===== src/rtl/tl_inflight_limiter_pkg.sv =====
// Shared TileLink opcodes, channel indices and payload classification helpers
// for the in-flight limiter and its burst tracker.
package tl_inflight_limiter_pkg;

    localparam int SizeWidth = 3;

    // Channel slots inside the burst tracker's packed vectors
    localparam int ChA   = 0;
    localparam int ChC   = 1;
    localparam int ChD   = 2;
    localparam int NumCh = 3;

    typedef enum logic [2:0] {
        PutFullData    = 3'd0,
        PutPartialData = 3'd1,
        ArithmeticData = 3'd2,
        LogicalData    = 3'd3,
        Get            = 3'd4,
        Intent         = 3'd5,
        AcquireBlock   = 3'd6,
        AcquirePerm    = 3'd7
    } tl_a_op_e;

    typedef enum logic [2:0] {
        ProbeAck     = 3'd4,
        ProbeAckData = 3'd5,
        Release      = 3'd6,
        ReleaseData  = 3'd7
    } tl_c_op_e;

    typedef enum logic [2:0] {
        AccessAck     = 3'd0,
        AccessAckData = 3'd1,
        HintAck       = 3'd2,
        Grant         = 3'd4,
        GrantData     = 3'd5,
        ReleaseAck    = 3'd6
    } tl_d_op_e;

    function automatic logic a_has_data(tl_a_op_e op);
        return op inside {PutFullData, PutPartialData, ArithmeticData, LogicalData};
    endfunction

    function automatic logic c_has_data(tl_c_op_e op);
        return op inside {ProbeAckData, ReleaseData};
    endfunction

    function automatic logic d_has_data(tl_d_op_e op);
        return op inside {AccessAckData, GrantData};
    endfunction

endpackage


===== src/rtl/tl_inflight_limiter_if.sv =====
// Five-channel TileLink link; master issues A/C/E and receives B/D.
interface tl_inflight_limiter_if #(
    parameter int DataWidth   = 64,
    parameter int AddrWidth   = 56,
    parameter int SourceWidth = 1,
    parameter int SinkWidth   = 1
) ();
    localparam int Sw = tl_inflight_limiter_pkg::SizeWidth;

    logic                                a_valid, a_ready;
    tl_inflight_limiter_pkg::tl_a_op_e   a_opcode;
    logic [2:0]                          a_param;
    logic [Sw-1:0]                       a_size;
    logic [SourceWidth-1:0]              a_source;
    logic [AddrWidth-1:0]                a_address;
    logic [DataWidth/8-1:0]              a_mask;
    logic [DataWidth-1:0]                a_data;
    logic                                a_corrupt;

    logic                                b_valid, b_ready;
    logic [2:0]                          b_opcode;
    logic [1:0]                          b_param;
    logic [Sw-1:0]                       b_size;
    logic [SourceWidth-1:0]              b_source;
    logic [AddrWidth-1:0]                b_address;
    logic [DataWidth/8-1:0]              b_mask;
    logic [DataWidth-1:0]                b_data;
    logic                                b_corrupt;

    logic                                c_valid, c_ready;
    tl_inflight_limiter_pkg::tl_c_op_e   c_opcode;
    logic [2:0]                          c_param;
    logic [Sw-1:0]                       c_size;
    logic [SourceWidth-1:0]              c_source;
    logic [AddrWidth-1:0]                c_address;
    logic [DataWidth-1:0]                c_data;
    logic                                c_corrupt;

    logic                                d_valid, d_ready;
    tl_inflight_limiter_pkg::tl_d_op_e   d_opcode;
    logic [1:0]                          d_param;
    logic [Sw-1:0]                       d_size;
    logic [SourceWidth-1:0]              d_source;
    logic [SinkWidth-1:0]                d_sink;
    logic                                d_denied;
    logic [DataWidth-1:0]                d_data;
    logic                                d_corrupt;

    logic                                e_valid, e_ready;
    logic [SinkWidth-1:0]                e_sink;

    modport master (
        output a_valid, a_opcode, a_param, a_size, a_source, a_address, a_mask, a_data, a_corrupt,
        input  a_ready,
        input  b_valid, b_opcode, b_param, b_size, b_source, b_address, b_mask, b_data, b_corrupt,
        output b_ready,
        output c_valid, c_opcode, c_param, c_size, c_source, c_address, c_data, c_corrupt,
        input  c_ready,
        input  d_valid, d_opcode, d_param, d_size, d_source, d_sink, d_denied, d_data, d_corrupt,
        output d_ready,
        output e_valid, e_sink,
        input  e_ready
    );

    modport slave (
        input  a_valid, a_opcode, a_param, a_size, a_source, a_address, a_mask, a_data, a_corrupt,
        output a_ready,
        output b_valid, b_opcode, b_param, b_size, b_source, b_address, b_mask, b_data, b_corrupt,
        input  b_ready,
        input  c_valid, c_opcode, c_param, c_size, c_source, c_address, c_data, c_corrupt,
        output c_ready,
        output d_valid, d_opcode, d_param, d_size, d_source, d_sink, d_denied, d_data, d_corrupt,
        input  d_ready,
        input  e_valid, e_sink,
        output e_ready
    );

endinterface


===== src/rtl/tl_inflight_limiter_burst_tracker.sv =====
// Per-channel beat counter: flags the first and last beat of every message
// from opcode payload-ness and size.
module tl_burst_tracker
    import tl_inflight_limiter_pkg::*;
#(
    parameter int DataWidth = 64,
    parameter int MaxSize   = 6,
    parameter int NCh       = NumCh
) (
    input  logic                           clk_i,
    input  logic                           rst_ni,
    input  logic [NCh-1:0]                 fire_i,
    input  logic [NCh-1:0]                 has_data_i,
    input  logic [NCh-1:0][SizeWidth-1:0]  size_i,
    output logic [NCh-1:0]                 first_o,
    output logic [NCh-1:0]                 last_o
);
    localparam int LogBeatBytes = $clog2(DataWidth / 8);
    localparam int BeatWidth    = (MaxSize > LogBeatBytes) ? MaxSize - LogBeatBytes : 1;

    for (genvar i = 0; i < NCh; i++) begin : g_ch
        // remain_q counts beats still owed after the last accepted one; zero means idle
        logic [BeatWidth-1:0] remain_q;
        logic [BeatWidth-1:0] len_m1;

        always_comb begin
            len_m1 = '0;
            if (has_data_i[i] && int'(size_i[i]) > LogBeatBytes)
                len_m1 = BeatWidth'((1 << (int'(size_i[i]) - LogBeatBytes)) - 1);
        end

        assign first_o[i] = (remain_q == '0);
        assign last_o[i]  = first_o[i] ? (len_m1 == '0) : (remain_q == BeatWidth'(1));

        always_ff @(posedge clk_i or negedge rst_ni) begin
            if (!rst_ni)        remain_q <= '0;
            else if (fire_i[i]) remain_q <= first_o[i] ? len_m1 : remain_q - 1'b1;
        end
    end

endmodule


===== src/rtl/tl_inflight_limiter.sv =====
// Caps outstanding A messages and C Releases on a device link; first beats
// stall at the limit, everything else is a zero-latency wire-through.
module tl_inflight_limiter
    import tl_inflight_limiter_pkg::*;
#(
    parameter int DataWidth      = 64,
    parameter int AddrWidth      = 56,
    parameter int SourceWidth    = 1,
    parameter int SinkWidth      = 1,
    parameter int MaxSize        = 6,
    parameter int MaxReqInflight = 2,
    parameter int MaxRelInflight = 1,
    localparam int ACntWidth     = $clog2(MaxReqInflight + 1),
    localparam int CCntWidth     = $clog2(MaxRelInflight + 1)
) (
    input  logic                  clk_i,
    input  logic                  rst_ni,
    tl_inflight_limiter_if.slave  host,
    tl_inflight_limiter_if.master device,
    output logic [ACntWidth-1:0]  a_inflight_o,
    output logic [CCntWidth-1:0]  c_inflight_o,
    output logic                  idle_o
);
    logic [NumCh-1:0]                trk_fire, trk_has_data, trk_first, trk_last;
    logic [NumCh-1:0][SizeWidth-1:0] trk_size;
    logic [ACntWidth-1:0]            a_cnt_q;
    logic [CCntWidth-1:0]            c_cnt_q;
    logic a_block, c_block, c_is_rel;
    logic a_fire, c_fire, d_fire;
    logic a_inc, a_dec, c_inc, c_dec;
    logic unused_trk;

    assign trk_fire[ChA]     = a_fire;
    assign trk_fire[ChC]     = c_fire;
    assign trk_fire[ChD]     = d_fire;
    assign trk_has_data[ChA] = a_has_data(host.a_opcode);
    assign trk_has_data[ChC] = c_has_data(host.c_opcode);
    assign trk_has_data[ChD] = d_has_data(device.d_opcode);
    assign trk_size[ChA]     = host.a_size;
    assign trk_size[ChC]     = host.c_size;
    assign trk_size[ChD]     = device.d_size;
    assign unused_trk        = ^{trk_last[ChA], trk_last[ChC], trk_first[ChD]};

    tl_burst_tracker #(
        .DataWidth (DataWidth),
        .MaxSize   (MaxSize),
        .NCh       (NumCh)
    ) u_burst_tracker (
        .clk_i      (clk_i),
        .rst_ni     (rst_ni),
        .fire_i     (trk_fire),
        .has_data_i (trk_has_data),
        .size_i     (trk_size),
        .first_o    (trk_first),
        .last_o     (trk_last)
    );

    // Admission looks only at registered counts, keeping D off the A/C ready path
    assign a_block  = trk_first[ChA] && (a_cnt_q == ACntWidth'(MaxReqInflight));
    assign c_is_rel = host.c_opcode inside {Release, ReleaseData};
    assign c_block  = trk_first[ChC] && c_is_rel && (c_cnt_q == CCntWidth'(MaxRelInflight));

    assign device.a_valid = host.a_valid && !a_block;
    assign host.a_ready   = device.a_ready && !a_block;
    assign device.c_valid = host.c_valid && !c_block;
    assign host.c_ready   = device.c_ready && !c_block;

    assign a_fire = host.a_valid && host.a_ready;
    assign c_fire = host.c_valid && host.c_ready;
    assign d_fire = device.d_valid && host.d_ready;

    assign a_inc = a_fire && trk_first[ChA];
    assign c_inc = c_fire && trk_first[ChC] && c_is_rel;
    assign a_dec = d_fire && trk_last[ChD] && (device.d_opcode != ReleaseAck);
    assign c_dec = d_fire && (device.d_opcode == ReleaseAck);

    // A retire at zero is a protocol error; the counter saturates rather than wraps
    always_ff @(posedge clk_i or negedge rst_ni) begin
        if (!rst_ni) begin
            a_cnt_q <= '0;
            c_cnt_q <= '0;
        end else begin
            if (a_inc && !a_dec)                       a_cnt_q <= a_cnt_q + 1'b1;
            else if (a_dec && !a_inc && a_cnt_q != '0) a_cnt_q <= a_cnt_q - 1'b1;
            if (c_inc && !c_dec)                       c_cnt_q <= c_cnt_q + 1'b1;
            else if (c_dec && !c_inc && c_cnt_q != '0) c_cnt_q <= c_cnt_q - 1'b1;
        end
    end

    assign a_inflight_o = a_cnt_q;
    assign c_inflight_o = c_cnt_q;
    assign idle_o       = (a_cnt_q == '0) && (c_cnt_q == '0);

    assign device.a_opcode  = host.a_opcode;
    assign device.a_param   = host.a_param;
    assign device.a_size    = host.a_size;
    assign device.a_source  = host.a_source;
    assign device.a_address = host.a_address;
    assign device.a_mask    = host.a_mask;
    assign device.a_data    = host.a_data;
    assign device.a_corrupt = host.a_corrupt;

    assign host.b_valid     = device.b_valid;
    assign host.b_opcode    = device.b_opcode;
    assign host.b_param     = device.b_param;
    assign host.b_size      = device.b_size;
    assign host.b_source    = device.b_source;
    assign host.b_address   = device.b_address;
    assign host.b_mask      = device.b_mask;
    assign host.b_data      = device.b_data;
    assign host.b_corrupt   = device.b_corrupt;
    assign device.b_ready   = host.b_ready;

    assign device.c_opcode  = host.c_opcode;
    assign device.c_param   = host.c_param;
    assign device.c_size    = host.c_size;
    assign device.c_source  = host.c_source;
    assign device.c_address = host.c_address;
    assign device.c_data    = host.c_data;
    assign device.c_corrupt = host.c_corrupt;

    assign host.d_valid     = device.d_valid;
    assign host.d_opcode    = device.d_opcode;
    assign host.d_param     = device.d_param;
    assign host.d_size      = device.d_size;
    assign host.d_source    = device.d_source;
    assign host.d_sink      = device.d_sink;
    assign host.d_denied    = device.d_denied;
    assign host.d_data      = device.d_data;
    assign host.d_corrupt   = device.d_corrupt;
    assign device.d_ready   = host.d_ready;

    assign device.e_valid   = host.e_valid;
    assign device.e_sink    = host.e_sink;
    assign host.e_ready     = device.e_ready;

    a_underflow: assert property (@(posedge clk_i) disable iff (!rst_ni)
        !(a_dec && !a_inc && a_cnt_q == '0));
    c_underflow: assert property (@(posedge clk_i) disable iff (!rst_ni)
        !(c_dec && !c_inc && c_cnt_q == '0));
    link_widths: assert property (@(posedge clk_i)
        $bits(host.a_address) == AddrWidth && $bits(host.a_source) == SourceWidth &&
        $bits(host.d_sink) == SinkWidth && $bits(host.a_data) == DataWidth);

endmodule

===== src/flat_wrapper.sv =====
// flat-port wrapper written by rule: the top's interface ports become plain ports
module tl_inflight_limiter_flat import tl_inflight_limiter_pkg::*;
#(
    parameter int DataWidth      = 64,
    parameter int AddrWidth      = 56,
    parameter int SourceWidth    = 1,
    parameter int SinkWidth      = 1,
    parameter int MaxSize        = 6,
    parameter int MaxReqInflight = 2,
    parameter int MaxRelInflight = 1,
    localparam int ACntWidth     = $clog2(MaxReqInflight + 1),
    localparam int CCntWidth     = $clog2(MaxRelInflight + 1)
)
  (clk_i, rst_ni, a_inflight_o, c_inflight_o, idle_o, host_a_valid, host_a_opcode, host_a_param, host_a_size, host_a_source, host_a_address, host_a_mask, host_a_data, host_a_corrupt, host_a_ready, host_b_valid, host_b_opcode, host_b_param, host_b_size, host_b_source, host_b_address, host_b_mask, host_b_data, host_b_corrupt, host_b_ready, host_c_valid, host_c_opcode, host_c_param, host_c_size, host_c_source, host_c_address, host_c_data, host_c_corrupt, host_c_ready, host_d_valid, host_d_opcode, host_d_param, host_d_size, host_d_source, host_d_sink, host_d_denied, host_d_data, host_d_corrupt, host_d_ready, host_e_valid, host_e_sink, host_e_ready, device_a_valid, device_a_opcode, device_a_param, device_a_size, device_a_source, device_a_address, device_a_mask, device_a_data, device_a_corrupt, device_a_ready, device_b_valid, device_b_opcode, device_b_param, device_b_size, device_b_source, device_b_address, device_b_mask, device_b_data, device_b_corrupt, device_b_ready, device_c_valid, device_c_opcode, device_c_param, device_c_size, device_c_source, device_c_address, device_c_data, device_c_corrupt, device_c_ready, device_d_valid, device_d_opcode, device_d_param, device_d_size, device_d_source, device_d_sink, device_d_denied, device_d_data, device_d_corrupt, device_d_ready, device_e_valid, device_e_sink, device_e_ready);
  tl_inflight_limiter_if #(.DataWidth(DataWidth), .AddrWidth(AddrWidth), .SourceWidth(SourceWidth), .SinkWidth(SinkWidth)) host_i ();
  tl_inflight_limiter_if #(.DataWidth(DataWidth), .AddrWidth(AddrWidth), .SourceWidth(SourceWidth), .SinkWidth(SinkWidth)) device_i ();
  input  logic clk_i;
  input  logic rst_ni;
  output logic [ACntWidth-1:0] a_inflight_o;
  output logic [CCntWidth-1:0] c_inflight_o;
  output logic idle_o;
  input wire logic [$bits(host_i.a_valid)-1:0] host_a_valid;
  input wire logic [$bits(host_i.a_opcode)-1:0] host_a_opcode;
  input wire logic [$bits(host_i.a_param)-1:0] host_a_param;
  input wire logic [$bits(host_i.a_size)-1:0] host_a_size;
  input wire logic [$bits(host_i.a_source)-1:0] host_a_source;
  input wire logic [$bits(host_i.a_address)-1:0] host_a_address;
  input wire logic [$bits(host_i.a_mask)-1:0] host_a_mask;
  input wire logic [$bits(host_i.a_data)-1:0] host_a_data;
  input wire logic [$bits(host_i.a_corrupt)-1:0] host_a_corrupt;
  output wire logic [$bits(host_i.a_ready)-1:0] host_a_ready;
  output wire logic [$bits(host_i.b_valid)-1:0] host_b_valid;
  output wire logic [$bits(host_i.b_opcode)-1:0] host_b_opcode;
  output wire logic [$bits(host_i.b_param)-1:0] host_b_param;
  output wire logic [$bits(host_i.b_size)-1:0] host_b_size;
  output wire logic [$bits(host_i.b_source)-1:0] host_b_source;
  output wire logic [$bits(host_i.b_address)-1:0] host_b_address;
  output wire logic [$bits(host_i.b_mask)-1:0] host_b_mask;
  output wire logic [$bits(host_i.b_data)-1:0] host_b_data;
  output wire logic [$bits(host_i.b_corrupt)-1:0] host_b_corrupt;
  input wire logic [$bits(host_i.b_ready)-1:0] host_b_ready;
  input wire logic [$bits(host_i.c_valid)-1:0] host_c_valid;
  input wire logic [$bits(host_i.c_opcode)-1:0] host_c_opcode;
  input wire logic [$bits(host_i.c_param)-1:0] host_c_param;
  input wire logic [$bits(host_i.c_size)-1:0] host_c_size;
  input wire logic [$bits(host_i.c_source)-1:0] host_c_source;
  input wire logic [$bits(host_i.c_address)-1:0] host_c_address;
  input wire logic [$bits(host_i.c_data)-1:0] host_c_data;
  input wire logic [$bits(host_i.c_corrupt)-1:0] host_c_corrupt;
  output wire logic [$bits(host_i.c_ready)-1:0] host_c_ready;
  output wire logic [$bits(host_i.d_valid)-1:0] host_d_valid;
  output wire logic [$bits(host_i.d_opcode)-1:0] host_d_opcode;
  output wire logic [$bits(host_i.d_param)-1:0] host_d_param;
  output wire logic [$bits(host_i.d_size)-1:0] host_d_size;
  output wire logic [$bits(host_i.d_source)-1:0] host_d_source;
  output wire logic [$bits(host_i.d_sink)-1:0] host_d_sink;
  output wire logic [$bits(host_i.d_denied)-1:0] host_d_denied;
  output wire logic [$bits(host_i.d_data)-1:0] host_d_data;
  output wire logic [$bits(host_i.d_corrupt)-1:0] host_d_corrupt;
  input wire logic [$bits(host_i.d_ready)-1:0] host_d_ready;
  input wire logic [$bits(host_i.e_valid)-1:0] host_e_valid;
  input wire logic [$bits(host_i.e_sink)-1:0] host_e_sink;
  output wire logic [$bits(host_i.e_ready)-1:0] host_e_ready;
  output wire logic [$bits(device_i.a_valid)-1:0] device_a_valid;
  output wire logic [$bits(device_i.a_opcode)-1:0] device_a_opcode;
  output wire logic [$bits(device_i.a_param)-1:0] device_a_param;
  output wire logic [$bits(device_i.a_size)-1:0] device_a_size;
  output wire logic [$bits(device_i.a_source)-1:0] device_a_source;
  output wire logic [$bits(device_i.a_address)-1:0] device_a_address;
  output wire logic [$bits(device_i.a_mask)-1:0] device_a_mask;
  output wire logic [$bits(device_i.a_data)-1:0] device_a_data;
  output wire logic [$bits(device_i.a_corrupt)-1:0] device_a_corrupt;
  input wire logic [$bits(device_i.a_ready)-1:0] device_a_ready;
  input wire logic [$bits(device_i.b_valid)-1:0] device_b_valid;
  input wire logic [$bits(device_i.b_opcode)-1:0] device_b_opcode;
  input wire logic [$bits(device_i.b_param)-1:0] device_b_param;
  input wire logic [$bits(device_i.b_size)-1:0] device_b_size;
  input wire logic [$bits(device_i.b_source)-1:0] device_b_source;
  input wire logic [$bits(device_i.b_address)-1:0] device_b_address;
  input wire logic [$bits(device_i.b_mask)-1:0] device_b_mask;
  input wire logic [$bits(device_i.b_data)-1:0] device_b_data;
  input wire logic [$bits(device_i.b_corrupt)-1:0] device_b_corrupt;
  output wire logic [$bits(device_i.b_ready)-1:0] device_b_ready;
  output wire logic [$bits(device_i.c_valid)-1:0] device_c_valid;
  output wire logic [$bits(device_i.c_opcode)-1:0] device_c_opcode;
  output wire logic [$bits(device_i.c_param)-1:0] device_c_param;
  output wire logic [$bits(device_i.c_size)-1:0] device_c_size;
  output wire logic [$bits(device_i.c_source)-1:0] device_c_source;
  output wire logic [$bits(device_i.c_address)-1:0] device_c_address;
  output wire logic [$bits(device_i.c_data)-1:0] device_c_data;
  output wire logic [$bits(device_i.c_corrupt)-1:0] device_c_corrupt;
  input wire logic [$bits(device_i.c_ready)-1:0] device_c_ready;
  input wire logic [$bits(device_i.d_valid)-1:0] device_d_valid;
  input wire logic [$bits(device_i.d_opcode)-1:0] device_d_opcode;
  input wire logic [$bits(device_i.d_param)-1:0] device_d_param;
  input wire logic [$bits(device_i.d_size)-1:0] device_d_size;
  input wire logic [$bits(device_i.d_source)-1:0] device_d_source;
  input wire logic [$bits(device_i.d_sink)-1:0] device_d_sink;
  input wire logic [$bits(device_i.d_denied)-1:0] device_d_denied;
  input wire logic [$bits(device_i.d_data)-1:0] device_d_data;
  input wire logic [$bits(device_i.d_corrupt)-1:0] device_d_corrupt;
  output wire logic [$bits(device_i.d_ready)-1:0] device_d_ready;
  output wire logic [$bits(device_i.e_valid)-1:0] device_e_valid;
  output wire logic [$bits(device_i.e_sink)-1:0] device_e_sink;
  input wire logic [$bits(device_i.e_ready)-1:0] device_e_ready;
  assign host_i.a_valid = host_a_valid;
  assign host_i.a_opcode = host_a_opcode;
  assign host_i.a_param = host_a_param;
  assign host_i.a_size = host_a_size;
  assign host_i.a_source = host_a_source;
  assign host_i.a_address = host_a_address;
  assign host_i.a_mask = host_a_mask;
  assign host_i.a_data = host_a_data;
  assign host_i.a_corrupt = host_a_corrupt;
  assign host_a_ready = host_i.a_ready;
  assign host_b_valid = host_i.b_valid;
  assign host_b_opcode = host_i.b_opcode;
  assign host_b_param = host_i.b_param;
  assign host_b_size = host_i.b_size;
  assign host_b_source = host_i.b_source;
  assign host_b_address = host_i.b_address;
  assign host_b_mask = host_i.b_mask;
  assign host_b_data = host_i.b_data;
  assign host_b_corrupt = host_i.b_corrupt;
  assign host_i.b_ready = host_b_ready;
  assign host_i.c_valid = host_c_valid;
  assign host_i.c_opcode = host_c_opcode;
  assign host_i.c_param = host_c_param;
  assign host_i.c_size = host_c_size;
  assign host_i.c_source = host_c_source;
  assign host_i.c_address = host_c_address;
  assign host_i.c_data = host_c_data;
  assign host_i.c_corrupt = host_c_corrupt;
  assign host_c_ready = host_i.c_ready;
  assign host_d_valid = host_i.d_valid;
  assign host_d_opcode = host_i.d_opcode;
  assign host_d_param = host_i.d_param;
  assign host_d_size = host_i.d_size;
  assign host_d_source = host_i.d_source;
  assign host_d_sink = host_i.d_sink;
  assign host_d_denied = host_i.d_denied;
  assign host_d_data = host_i.d_data;
  assign host_d_corrupt = host_i.d_corrupt;
  assign host_i.d_ready = host_d_ready;
  assign host_i.e_valid = host_e_valid;
  assign host_i.e_sink = host_e_sink;
  assign host_e_ready = host_i.e_ready;
  assign device_a_valid = device_i.a_valid;
  assign device_a_opcode = device_i.a_opcode;
  assign device_a_param = device_i.a_param;
  assign device_a_size = device_i.a_size;
  assign device_a_source = device_i.a_source;
  assign device_a_address = device_i.a_address;
  assign device_a_mask = device_i.a_mask;
  assign device_a_data = device_i.a_data;
  assign device_a_corrupt = device_i.a_corrupt;
  assign device_i.a_ready = device_a_ready;
  assign device_i.b_valid = device_b_valid;
  assign device_i.b_opcode = device_b_opcode;
  assign device_i.b_param = device_b_param;
  assign device_i.b_size = device_b_size;
  assign device_i.b_source = device_b_source;
  assign device_i.b_address = device_b_address;
  assign device_i.b_mask = device_b_mask;
  assign device_i.b_data = device_b_data;
  assign device_i.b_corrupt = device_b_corrupt;
  assign device_b_ready = device_i.b_ready;
  assign device_c_valid = device_i.c_valid;
  assign device_c_opcode = device_i.c_opcode;
  assign device_c_param = device_i.c_param;
  assign device_c_size = device_i.c_size;
  assign device_c_source = device_i.c_source;
  assign device_c_address = device_i.c_address;
  assign device_c_data = device_i.c_data;
  assign device_c_corrupt = device_i.c_corrupt;
  assign device_i.c_ready = device_c_ready;
  assign device_i.d_valid = device_d_valid;
  assign device_i.d_opcode = device_d_opcode;
  assign device_i.d_param = device_d_param;
  assign device_i.d_size = device_d_size;
  assign device_i.d_source = device_d_source;
  assign device_i.d_sink = device_d_sink;
  assign device_i.d_denied = device_d_denied;
  assign device_i.d_data = device_d_data;
  assign device_i.d_corrupt = device_d_corrupt;
  assign device_d_ready = device_i.d_ready;
  assign device_e_valid = device_i.e_valid;
  assign device_e_sink = device_i.e_sink;
  assign device_i.e_ready = device_e_ready;
  tl_inflight_limiter #(.DataWidth(DataWidth), .AddrWidth(AddrWidth), .SourceWidth(SourceWidth), .SinkWidth(SinkWidth), .MaxSize(MaxSize), .MaxReqInflight(MaxReqInflight), .MaxRelInflight(MaxRelInflight)) u_core (.clk_i(clk_i), .rst_ni(rst_ni), .host(host_i), .device(device_i), .a_inflight_o(a_inflight_o), .c_inflight_o(c_inflight_o), .idle_o(idle_o));
endmodule

===== config.mk =====
export PLATFORM = ihp-sg13g2
export DESIGN_NAME = tl_inflight_limiter_flat
export DESIGN_NICKNAME = d
export VERILOG_FILES = /design/src/rtl/tl_inflight_limiter_pkg.sv /design/src/rtl/tl_inflight_limiter_if.sv /design/src/rtl/tl_inflight_limiter_burst_tracker.sv /design/src/rtl/tl_inflight_limiter.sv /design/src/flat_wrapper.sv
export SDC_FILE = /design/constraint.sdc
export NUM_CORES = 1
export LEC_CHECK = 0
export ABC_CLOCK_PERIOD_IN_PS = 800
export BUFFER_PORTS_ARGS = -buffer_cell sg13g2_buf_2
export CORE_AREA = 18 18 321 324
export CTS_CLUSTER_DIAMETER = 120
export CTS_CLUSTER_SIZE = 6
export DETAILED_ROUTE_END_ITERATION = 6
export DIE_AREA = 0 0 339 342
export REMOVE_ABC_BUFFERS = 1
export SLEW_MARGIN = 5
export SYNTH_ARGS = -nofsm -noshare
export SYNTH_HDL_FRONTEND = slang
export SYNTH_SLANG_ARGS = --single-unit

===== constraint.sdc =====
create_clock -name clk_i -period 0.8 [get_ports clk_i]
set_input_delay 0.08 -clock clk_i [delete_from_list [all_inputs] [get_ports clk_i]]
set_output_delay 0.08 -clock clk_i [all_outputs]
set_load 0.01 [all_outputs]

Word level (Yosys, flattened, before mapping)
Index checks and enable logic that the tools add are counted.
Word-level totals
  output and inout port bits: 499
  bits in registers: 12
  logic and storage cells: 93
  input bits: 497
Operators by class
  muxes and demuxes: 11
  bitwise operators: 1
  equal/unequal tests: 12
  add/sub/neg operators: 13
  $lt $le $gt $ge: 3
  reductions and logical operators: 45
  shifts and indexed selects: 3
Operator list (count)
  left shift 1 x 32 -> 3 bit, first input constant: 3
  logical AND 1 bit: 26
  2-to-1 mux 3 bit: 6
  equality test 3 bit, second input constant: 5
  logical NOT 3 bit: 5
  nonzero test 2 bit: 6
  subtractor 3 x 2 -> 4 bit, second input constant: 3
  equality test 3 x 1 -> 1 bit, second input constant: 3
  greater-than comparator 3 x 2 -> 1 bit, second input constant: 3
  subtractor 3 x 1 -> 3 bit, second input constant: 3
  subtractor 3 x 2 -> 3 bit, second input constant: 3
  equality test 3 x 2 -> 1 bit, second input constant: 2
  logical NOT 1 bit: 6
  2-to-1 mux 2 bit: 2
  nonzero test 4 bit: 1
  2-to-1 mux 1 bit: 3
  inequality test 3 bit, second input constant: 1
  adder 2 x 1 -> 2 bit, second input constant: 1
  equality test 2 bit, second input constant: 1
  logical NOT 2 bit: 1
  subtractor 2 x 1 -> 2 bit, second input constant: 1
  adder 1 bit, second input constant: 1
  NOT 1 bit: 1
  subtractor 1 bit, second input constant: 1

Longest topological paths before layout
Gate-level depths: netlist of the first run.
  depth in word-level cells: 14
  mapped depth: 5
  gate-level depth less buffers: 4

Hierarchy
Synthesis of the first run repeated with hierarchy kept, for this count alone.
Unflattened totals
  cell total of the unflattened synthesis: 587
  area, all modules: 4940.5 µm²
By module, submodules not included
  tl_inflight_limiter: sequential area each 147.0 µm², area each 4013.4 µm², instances 1, cells each 528
  tl_burst_tracker: sequential area each 440.9 µm², area each 927.1 µm², instances 1, cells each 59

Worst setup path after synthesis of the first run
OpenSTA, ideal clock, no wires.
  path kind: register to register
  start: reg u_core.u_burst_tracker.g_ch[0].remain_q[2]
  end: reg u_core.a_cnt_q[1], in the netlist u_core.a_inflight_o[1]
  arrival time: 693 ps
  setup slack: -9 ps
  stages on the path, launching flop included: 6
  required time: 683 ps
  period minus slack after synthesis: 809 ps
  setup time: 117 ps
  path buffers: 1
  cell sequence: dfrbpq_1 -> or2_1 -> buf_4 -> or4_1 -> a22oi_1 -> a21o_1
Between the ends
  word-level cells in the longest chain between the ends: 10
  elaborated cells on any way between the ends: 12
  classes of those cells: mux: 1; reduce/logical: 11
Ends and longest elaborated chain
  start: declaration: RTL line tl_inflight_limiter_burst_tracker.sv:23  | logic [BeatWidth-1:0] remain_q;
  start signal: assignment: RTL line tl_inflight_limiter_burst_tracker.sv:37  | else if (fire_i[i]) remain_q <= first_o[i] ? len_m1 : remain_q - 1'b1;
  logical NOT 3 bit (*): RTL line tl_inflight_limiter_burst_tracker.sv:32  | assign first_o[i] = (remain_q == '0);
  logical AND 1 bit: RTL line tl_inflight_limiter.sv:59  | assign a_block = trk_first[ChA] && (a_cnt_q == ACntWidth'(MaxReqInflight));
  logical NOT 1 bit: RTL line tl_inflight_limiter.sv:64  | assign host.a_ready = device.a_ready && !a_block;
  logical AND 1 bit: RTL line tl_inflight_limiter.sv:64
  logical AND 1 bit: RTL line tl_inflight_limiter.sv:68  | assign a_fire = host.a_valid && host.a_ready;
  logical AND 1 bit (*): RTL line tl_inflight_limiter.sv:72  | assign a_inc = a_fire && trk_first[ChA];
  logical NOT 1 bit: RTL line tl_inflight_limiter.sv:84  | else if (a_dec && !a_inc && a_cnt_q != '0) a_cnt_q <= a_cnt_q - 1'b1;
  logical AND 1 bit (2 in a row): RTL line tl_inflight_limiter.sv:84
  nonzero test 2 bit (no source line)
  end signal: assignment: RTL line tl_inflight_limiter.sv:83  | if (a_inc && !a_dec) a_cnt_q <= a_cnt_q + 1'b1;
  end signal: assignment: RTL line tl_inflight_limiter.sv:84
  end: declaration: RTL line tl_inflight_limiter.sv:26  | logic [ACntWidth-1:0] a_cnt_q;
Every way passes the cells marked *; elsewhere a longest branch is shown, timed or not.
A chain may end at the register's enable or synchronous reset.

Worst setup path after layout of the first run
  start: reg u_core.u_burst_tracker.g_ch[0].remain_q[1]
  end: reg u_core.a_cnt_q[1], in the netlist u_core.a_inflight_o[1]
The elaborated chain is that of the path after synthesis.

==> qor.txt, run 1 <==
max-slew violations: 0
dpl cell area: 2010 um^2
Die ar.: 116,000 um^2
DR iter-0 viols: 261
via density per instance: 10.4
Area growth, synth to finish: -53.2%
type of origin of the critical path: flop
Worst slew margin: 92.4%
final worst path period share: 108%
Top Ports: 996
CTS HTree Levels: 1
CP Capture Type: flop
tapcell count: 0
antenna violations before repair: 0
CTS clk-pin slew, worst paths: 0.03 ns
failing checks: negative setup slack
Remaining Overflow, GRT: 0
Worst Tran Pin Value: 0.190 ns
vias in the first global route: 1,777
Hold WS: 0.142 ns
Post-DP HPWL: 203 mm
Worst Path Arrival: 0.88 ns
critical path type: flop to flop
Cell variety after synth: 24
Main synth FF type: dfrbpq_1
largest net degree at the start of global routing: 8
ANT cells: 0
Synth area leader: buf_1
Synth area leaders: buf_1 72%, dfrbpq_1 12%, o21ai_1 2.6%
Power Dens Cells: 1310 nW/um^2
max-cap violations: 0
Ys Warns: 1
Routed WL: 204 mm
final worst setup slack: -0.0672 ns
status: complete, but fails checks
Pleak: 5560 nW
synth cell count leaders: 491 x buf_1, 14 x o21ai_1, 12 x dfrbpq_1
Routability Congestion: 1.20
Final TNS setup: -0.420 ns
Pwr Total: 3.04 mW
Longest Clk Path Bufs: 2
endpoints failing hold: 0
IO Port Bufs: 49
Die Ht: 342 um
utilization after layout: 2.55%
CTS tree: done
Critical Path RT: 0.81 ns
Gate Count Post-Synth: 590
final instance area: 2330 um^2
slowest stage cell on the critical path: or4_1
clock tree sinks: 12
largest stage delay on the critical path: 0.18 ns
hold_buf cts: 0
most common cell in the netlist: buf_1
Clk Tree Root Cell: buf_16
antenna viol nets, final: 0
row cnt: 80
worst vdd ir: 7.92 mV
worst skew pair latency: 0.13 ns
Total GRT Usage: 22.4%
final number of setup-violating endpoints: 10
Synth Register Bits: 12
CP max FO: 5
RSZ-0062 raised after global routing: true
via count: 1,933
worst hold path class: input port to flop
average size of a mapped cell: 8.44 um^2
sequential area share after synthesis: 11.8%
Initial Util: 5.44%
Worst Skew: 0.00232 ns
post-synth top area share: 71.6%
core region area: 91,400 um^2
WL per Instance: 1100 um
max-fanout violation count: 0
Mapped Area: 4980 um^2
share of cells above drive strength 1: 39.5%
CTS Buf Count: 3
drt first pass iters: 4
post-layout min period: 0.867 ns
fin nets: 684
DRC Markers: 0
first-pass GRT wire length: 209 mm
cells along the critical path: or2_2 > buf_8 > or4_1 > a22oi_1 > a21o_1
Max Clock Freq: 1150 MHz
die span in x: 339 um
## repair_timing
action,in CTS,in global routing
gates resized for setup,5,9
gates cloned,0,0
setup endpoints to repair,9,13
pin swaps,8,15
setup buffers,6,11
## cell type report
| type | count | area [um^2] |
|---|---|---|
| Fill cell | 7138 | 89100 |
| Multi-Input combinational cell | 79 | 798 |
| Timing Repair Buffer | 85 | 767 |
| Sequential cell | 12 | 595 |
| Clock buffer | 3 | 136 |
| Inverter | 6 | 32.7 |
## critical path: cells and delay by family, from the launching register on
family | cells | cell delay, ns
AOI/OAI and AO/OA | 2 | 0.15
buffers and inverters | 1 | 0.08
DFF | 1 | 0.17
and+or+nand+nor | 2 | 0.33
## final timing paths
path / endpoint / startpoint / cells after the start / slack (ns)
max in group asynchronous: u_core.u_burst_tracker.g_ch[1].remain_q[1]$_DFFE_PN0P_ / rst_ni / 2 / 0.48
min in group asynchronous: u_core.u_burst_tracker.g_ch[2].remain_q[1]$_DFFE_PN0P_ / rst_ni / 1 / 0.19
worst max-delay path: u_core.a_inflight_o[1]$_DFFE_PN0P_ / u_core.u_burst_tracker.g_ch[0].remain_q[1]$_DFFE_PN0P_ / 5 / -0.07
worst max register to register: u_core.a_inflight_o[1]$_DFFE_PN0P_ / u_core.u_burst_tracker.g_ch[0].remain_q[1]$_DFFE_PN0P_ / 5 / -0.07
worst min register to register: u_core.u_burst_tracker.g_ch[2].remain_q[2]$_DFFE_PN0P_ / u_core.u_burst_tracker.g_ch[2].remain_q[2]$_DFFE_PN0P_ / 2 / 0.33
worst min-delay path: u_core.u_burst_tracker.g_ch[1].remain_q[2]$_DFFE_PN0P_ / host_c_size[1] / 3 / 0.14
## routing by layer
layer	routed length [um]	up-vias	track usage, %
Metal3	76900	128	30.0
Metal2	115000	1247	58.9
Metal1	-	532	-
Metal4	10900	26	3.75
Metal5	1200	-	0.501
## flip-flops by register name, summed over array words and instances, names as in the netlist
name                                  count
u_core.c_inflight_o                       1
u_core.a_inflight_o                       2
u_core.u_burst_tracker.g_ch.remain_q      9
## kinds of logic after synthesis
family / synth area share, %
and+or+nand+nor: 10.9
buffers and inverters: 72.8
DFF: 11.8
AOI/OAI and AO/OA: 4.44
## stage by stage
step                setup slack (ns)  cells
CTS                          -0.0914    175
finish                       -0.0672    185
floorplan                    -0.0552     97
detailed placement           -0.0469    166
global route                  -0.139    185
global placement             -0.0523    166
## cells in the final DEF, fill, tap and decap left out
cell	n
buf_2	52
and4_1	1
nand3_1	2
nor2b_1	4
nand2_1	9
dfrbpq_1	8
buf_16	3
nand2_2	1
buf_8	3
nor2_1	9
nor3_2	4
and2_1	4
or2_2	1
nand4_1	4
a21oi_1	4
o21ai_1	14
or4_1	2
a21o_1	2
nand2b_1	1
buf_4	1
or2_1	3
inv_1	6
buf_1	29
dfrbpq_2	4
a22oi_1	3
nand2b_2	1
nor2b_2	1
nor3_1	1
nand3b_1	6
nor4_2	1
nor2_2	1
## where the power goes
group          total, mW  internal [mW]  switching, mW
clock              0.788          0.547          0.235
sequential          1.21           1.12         0.0852
combinational       1.04          0.521          0.523
total               3.04           2.19          0.843
No activity file was read; power rests on OpenSTA's default activity.
==> run 2: changes to the inputs <==
--- a/config.mk
+++ b/config.mk
@@ -13,6 +13,7 @@
 export DETAILED_ROUTE_END_ITERATION = 6
 export DIE_AREA = 0 0 339 342
 export REMOVE_ABC_BUFFERS = 1
+export SETUP_SLACK_MARGIN = 0.2
 export SLEW_MARGIN = 5
 export SYNTH_ARGS = -nofsm -noshare
 export SYNTH_HDL_FRONTEND = slang
==> run 2 against run 1 <==
The run still ends with negative setup slack unresolved. Setup slack lost 0.0024 ns. Flip-flop and latch count is the same. Combinational power grew 17%. Via count grew 1.4%. Clock power is essentially flat. Non-clock buffer count grew 5. Global-route usage is essentially flat. Largest cell class is now non-clock buffers.
==> qor.txt, run 2 (synthesized netlist as in run 1, its figures left out) <==
DR iter-0 viols: 272
drt first pass iters: 4
Worst Skew: 0.00242 ns
Initial Util: 5.44%
Pwr Total: 3.22 mW
via count: 1,961
Total GRT Usage: 22.4%
Max Clock Freq: 1150 MHz
final worst setup slack: -0.0696 ns
slowest stage cell on the critical path: dfrbpq_1
Worst Tran Pin Value: 0.213 ns
Routed WL: 204 mm
vias in the first global route: 1,797
tapcell count: 0
final instance area: 2430 um^2
status: complete, but fails checks
Setup WS pre-CTS: -0.0469 ns
endpoints failing hold: 0
ANT cells: 0
Power Dens Cells: 1320 nW/um^2
most common library cell in the layout ignoring fill and taps: buf_2
final worst path period share: 109%
Worst R2R Path Depth: 6
fin nets: 689
share of cells above drive strength 1: 42.1%
utilization after layout: 2.66%
row cnt: 80
Crit path top cell by count: buf_2
worst skew pair latency: 0.13 ns
hold path depth: 3
Hold WS: 0.142 ns
worst hold path class: input port to flop
most frequent cells in the layout: 52 x buf_2, 31 x buf_1, 14 x o21ai_1
largest net degree at the start of global routing: 8
r2r startpoint: u_core.u_burst_tracker.g_ch[1].remain_q[0]$_DFFE_PN0P_
type of origin of the critical path: flop
Longest Clk Path Bufs: 2
Worst Hold Path EP: u_core.u_burst_tracker.g_ch[1].remain_q[2]$_DFFE_PN0P_
Hold Crit Start: host_c_size[1]
Pleak: 5560 nW
cells along the critical path: nor2b_2 > nand4_1 > buf_2 > and2_1 > buf_2
final number of setup-violating endpoints: 10
die span in x: 339 um
P_sw: 0.891 mW
CTS clk-pin slew, worst paths: 0.03 ns
Routability Congestion: 1.20
Cells after DPL: 166
WL per Instance: 1070 um
CP Capture Type: output pin
flop2flop setup slack: -0.07 ns
Die Ht: 342 um
CP max FO: 3
max FFs per register: 9
Top Ports: 996
P_int: 2.32 mW
antenna violations before repair: 0
Area growth, synth to finish: -51.2%
largest stage delay on the critical path: 0.19 ns
Critical Path RT: 0.72 ns
reg2reg end: u_core.u_burst_tracker.g_ch[1].remain_q[1]$_DFFE_PN0P_
core region area: 91,400 um^2
DRC Markers: 0
max-cap violations: 0
CTS HTree Levels: 1
dpl cell area: 2010 um^2
post-layout min period: 0.870 ns
Post-DP HPWL: 203 mm
Gate power share: 37.8%
Worst slew margin: 91.5%
max-slew violations: 0
critical path type: flop to output pin
failing checks: negative setup slack
RSZ-0062 raised after global routing: true
CTS tree: done
clock tree sinks: 12
switching share of power: 27.7%
first-pass GRT wire length: 209 mm
Worst Path Arrival: 0.79 ns
Non-Filler Instances: 190
Remaining Overflow, GRT: 0
antenna viol nets, final: 0
CTS Buf Count: 3
via density per instance: 10.3
Die ar.: 116,000 um^2
Flop pwr share: 37.8%
Largest Register: u_core.u_burst_tracker.g_ch.remain_q
clock power share: 24.4%
IO Port Bufs: 49
Final TNS setup: -0.502 ns
max-fanout violation count: 0
Clk Tree Root Cell: buf_16
worst vdd ir: 6.62 mV
run 2: changes by cell type in the layout (fill, tap and decap cells not counted), sizes merged:
cell / previous run / this run
buf: 88 / 93
run 2: repair_timing:
item,CTS,global route
gates resized for setup,14,10
hold buffers,0,0
pin swaps,18,14
setup endpoints to repair,18,18
setup buffers,10,11
run 2: layout make-up:
cell class / count / area (um^2)
clock buffers: 3 / 136
fillers: 7135 / 89000
inverters: 6 / 32.7
multi-input cells: 79 / 815
flip-flops and latches: 12 / 595
repair buffers: 90 / 853
run 2: power groups by stage:
| stage | logic [mW] | registers, mW | clock network, mW |
|---|---|---|---|
| after floorplan | 0.374 | 1.24 | 0 |
| after global placement | 0.855 | 1.21 | 0 |
| after detailed placement | 0.845 | 1.21 | 0 |
| after CTS | 0.974 | 1.22 | 0.821 |
| after global routing | 1.34 | 1.23 | 0.839 |
| final | 1.22 | 1.22 | 0.785 |
run 2: how the worst max path moves through the flow:
stage,startpoint,to,slack [ns]
final,u_core.u_burst_tracker.g_ch[1].remain_q[0]$_DFFE_PN0P_,device_c_valid,-0.07
after global routing,u_core.u_burst_tracker.g_ch[1].remain_q[0]$_DFFE_PN0P_,device_c_valid,-0.14
after CTS,u_core.u_burst_tracker.g_ch[1].remain_q[0]$_DFFE_PN0P_,device_c_valid,-0.09
after detailed placement,u_core.u_burst_tracker.g_ch[0].remain_q[0]$_DFFE_PN0P_,u_core.a_inflight_o[1]$_DFFE_PN0P_,-0.05
after global placement,u_core.u_burst_tracker.g_ch[0].remain_q[0]$_DFFE_PN0P_,u_core.a_inflight_o[0]$_DFFE_PN0P_,-0.05
after floorplan,u_core.u_burst_tracker.g_ch[0].remain_q[0]$_DFFE_PN0P_,u_core.u_burst_tracker.g_ch[0].remain_q[2]$_DFFE_PN0P_,-0.06
run 2: worst max-delay path, delay by kind of cell (launching register included):
| family | cells | cell delay (ns) |
|---|---|---|
| buf+inv | 2 | 0.20 |
| flops | 1 | 0.19 |
| simple gates | 3 | 0.27 |
run 2: layer usage:
metal	GRT usage (%)	part of all wire [%]	vias to the layer above	wire, um
Metal1	-	-	543	-
Metal5	0.501	0.59	-	1200
Metal2	58.8	56	1268	115000
Metal3	30.0	38	126	76900
Metal4	3.88	5.4	24	11000
==> run 3: changes to the inputs <==
--- a/config.mk
+++ b/config.mk
@@ -12,6 +12,7 @@
 export CTS_CLUSTER_SIZE = 6
 export DETAILED_ROUTE_END_ITERATION = 6
 export DIE_AREA = 0 0 339 342
+export GPL_TIMING_DRIVEN = 0
 export REMOVE_ABC_BUFFERS = 1
 export SETUP_SLACK_MARGIN = 0.2
 export SLEW_MARGIN = 5
==> run 3 against run 2 <==
The run still ends with negative setup slack unresolved. Die area is the same. Via count down 1.9%. Final area is 0.30% higher. First-iteration DRC count fell by 24%. Maximum frequency decreased by 2.1%. Sequential power is 5% higher. Combinational power grew 6%. Flip-flop and latch count did not move. Power grew 3.8%. Count of clock-buffer cells in the layout unchanged. Cell count shrank 3.7%. Setup slack got worse by 0.018 ns. Critical endpoint is now u_core.u_burst_tracker.g_ch[1].remain_q[0]$_DFFE_PN0P_. Largest power group is now combinational logic.
==> qor.txt, run 3 (synthesized netlist as in run 1, its figures left out) <==
via density per instance: 10.5
CTS clk-pin slew, worst paths: 0.02 ns
Worst slew margin: 93.7%
Routed WL: 204 mm
P_sw: 0.924 mW
max FFs per register: 9
Crit path max-delay family: buffers and inverters
Area growth, synth to finish: -51.0%
tapcell count: 0
most common library cell in the layout ignoring fill and taps: buf_2
largest net degree at the start of global routing: 9
P_int: 2.41 mW
CP Capture Type: flop
first-pass GRT wire length: 210 mm
Worst Skew: 0.00206 ns
status: complete, but fails checks
Die ar.: 116,000 um^2
worst hold path class: input port to flop
Power Dens Cells: 1370 nW/um^2
max-fanout violation count: 0
max-slew violations: 0
share of cells above drive strength 1: 50.3%
critical path type: flop to flop
final worst setup slack: -0.0879 ns
failing checks: negative setup slack
Fillers: 7,139
Clk Tree Root Cell: buf_16
Setup WS pre-CTS: -0.151 ns
Flop pwr share: 38.2%
final worst path period share: 111%
CTS tree: done
Largest Register: u_core.u_burst_tracker.g_ch.remain_q
worst skew pair latency: 0.13 ns
RSZ-0062 raised after global routing: true
endpoints failing hold: 0
Total GRT Usage: 22.4%
Cells after DPL: 149
Max Clock Freq: 1130 MHz
Worst Path Arrival: 0.90 ns
fin nets: 682
Longest Clk Path Bufs: 2
CTS HTree Levels: 1
largest stage delay on the critical path: 0.18 ns
CTS Buf Count: 3
dpl cell area: 1850 um^2
Routability Congestion: 1.20
Crit path top cell by count: buf_1
DR iter-0 viols: 206
slowest stage cell on the critical path: dfrbpq_2
Remaining Overflow, GRT: 0
clock power share: 23.2%
drt first pass iters: 4
vias in the first global route: 1,795
IO Port Bufs: 49
Top Ports: 996
Worst Tran Pin Value: 0.158 ns
switching share of power: 27.7%
Die Ht: 342 um
utilization after layout: 2.67%
Pleak: 5560 nW
worst vdd ir: 9.31 mV
core region area: 91,400 um^2
row cnt: 80
CP max FO: 3
max-cap violations: 0
die span in x: 339 um
most frequent cells in the layout: 52 x buf_2, 23 x buf_1, 14 x o21ai_1
cells along the critical path: nor2_2 > buf_1 > buf_1 > buf_1 > buf_1 > buf_1 > nand2_1 > nand2_1 > o21ai_1
Post-DP HPWL: 203 mm
WL per Instance: 1110 um
Gate power share: 38.6%
post-layout min period: 0.888 ns
DRC Markers: 0
type of origin of the critical path: flop
final instance area: 2440 um^2
final number of setup-violating endpoints: 10
clock tree sinks: 12
Non-Filler Instances: 183
Initial Util: 5.44%
antenna viol nets, final: 0
Bufs and invs on worst path: 5
antenna violations before repair: 0
Critical Path RT: 0.81 ns
ANT cells: 0
via count: 1,924
## run 3: path summary, 6_finish.rpt
path,from,to,slack (ns),cells past startpoint
max,u_core.u_burst_tracker.g_ch[1].remain_q[2]$_DFFE_PN0P_,u_core.u_burst_tracker.g_ch[1].remain_q[0]$_DFFE_PN0P_,-0.09,9
min,host_c_size[1],u_core.u_burst_tracker.g_ch[1].remain_q[2]$_DFFE_PN0P_,0.14,3
max reg2reg,u_core.u_burst_tracker.g_ch[1].remain_q[2]$_DFFE_PN0P_,u_core.u_burst_tracker.g_ch[1].remain_q[0]$_DFFE_PN0P_,-0.09,9
min reg2reg,u_core.u_burst_tracker.g_ch[0].remain_q[1]$_DFFE_PN0P_,u_core.u_burst_tracker.g_ch[0].remain_q[1]$_DFFE_PN0P_,0.29,2
max in group asynchronous,rst_ni,u_core.u_burst_tracker.g_ch[2].remain_q[2]$_DFFE_PN0P_,0.36,3
min in group asynchronous,rst_ni,u_core.u_burst_tracker.g_ch[0].remain_q[2]$_DFFE_PN0P_,0.27,2
## run 3: routing by layer
metal   global-route usage (%)  routed length [um]  vias to the layer above
Metal1                       -                   -                      527
Metal2                    58.8              116000                     1237
Metal3                    30.0               76800                      136
Metal4                    3.96               10100                       24
Metal5                   0.501                1200                        -
## run 3: stage by stage
| step | hold WS, ns | power [mW] | setup TNS (ns) |
|---|---|---|---|
| floorplan | 0.160 | 1.61 | -0.118 |
| global placement | 0.172 | 1.97 | -0.936 |
| detailed placement | 0.172 | 1.99 | -1.35 |
| CTS | 0.106 | 3.20 | -0.586 |
| global route | 0.118 | 3.53 | -1.18 |
| finish | 0.139 | 3.34 | -0.485 |
## run 3: cell type report
class | instances | area (um^2) | share of cell area [%]
Timing Repair Buffer | 83 | 831 | 34.1
Inverter | 6 | 32.7 | 1.34
Sequential cell | 12 | 608 | 24.9
Multi-Input combinational cell | 79 | 831 | 34.1
Clock buffer | 3 | 136 | 5.58
## run 3: power groups by stage
stage               registers, mW  clock network (mW)  logic (mW)
floorplan                    1.24                   0       0.374
global placement             1.29                   0       0.675
detailed placement           1.27                   0       0.715
CTS                          1.28               0.810        1.12
global route                 1.30               0.837        1.39
finish                       1.28               0.773        1.29
## run 3: timing repair
| item | in CTS | in global routing |
|---|---|---|
| pin swaps | 17 | 15 |
| endpoints found under the setup margin | 27 | 28 |
| hold buffers | 0 | 0 |
| gates resized for setup | 27 | 15 |
| hold endpoints to repair | 0 | 0 |
| setup buffers | 27 | 4 |
## run 3: worst reg2reg max path: stages (launching register included)
cell and delay [ns]:
dfrbpq_2 0.18, nor2_2 0.08, buf_1 0.08, buf_1 0.07, buf_1 0.07, buf_1 0.07
buf_1 0.07, nand2_1 0.04, nand2_1 0.04, o21ai_1 0.06
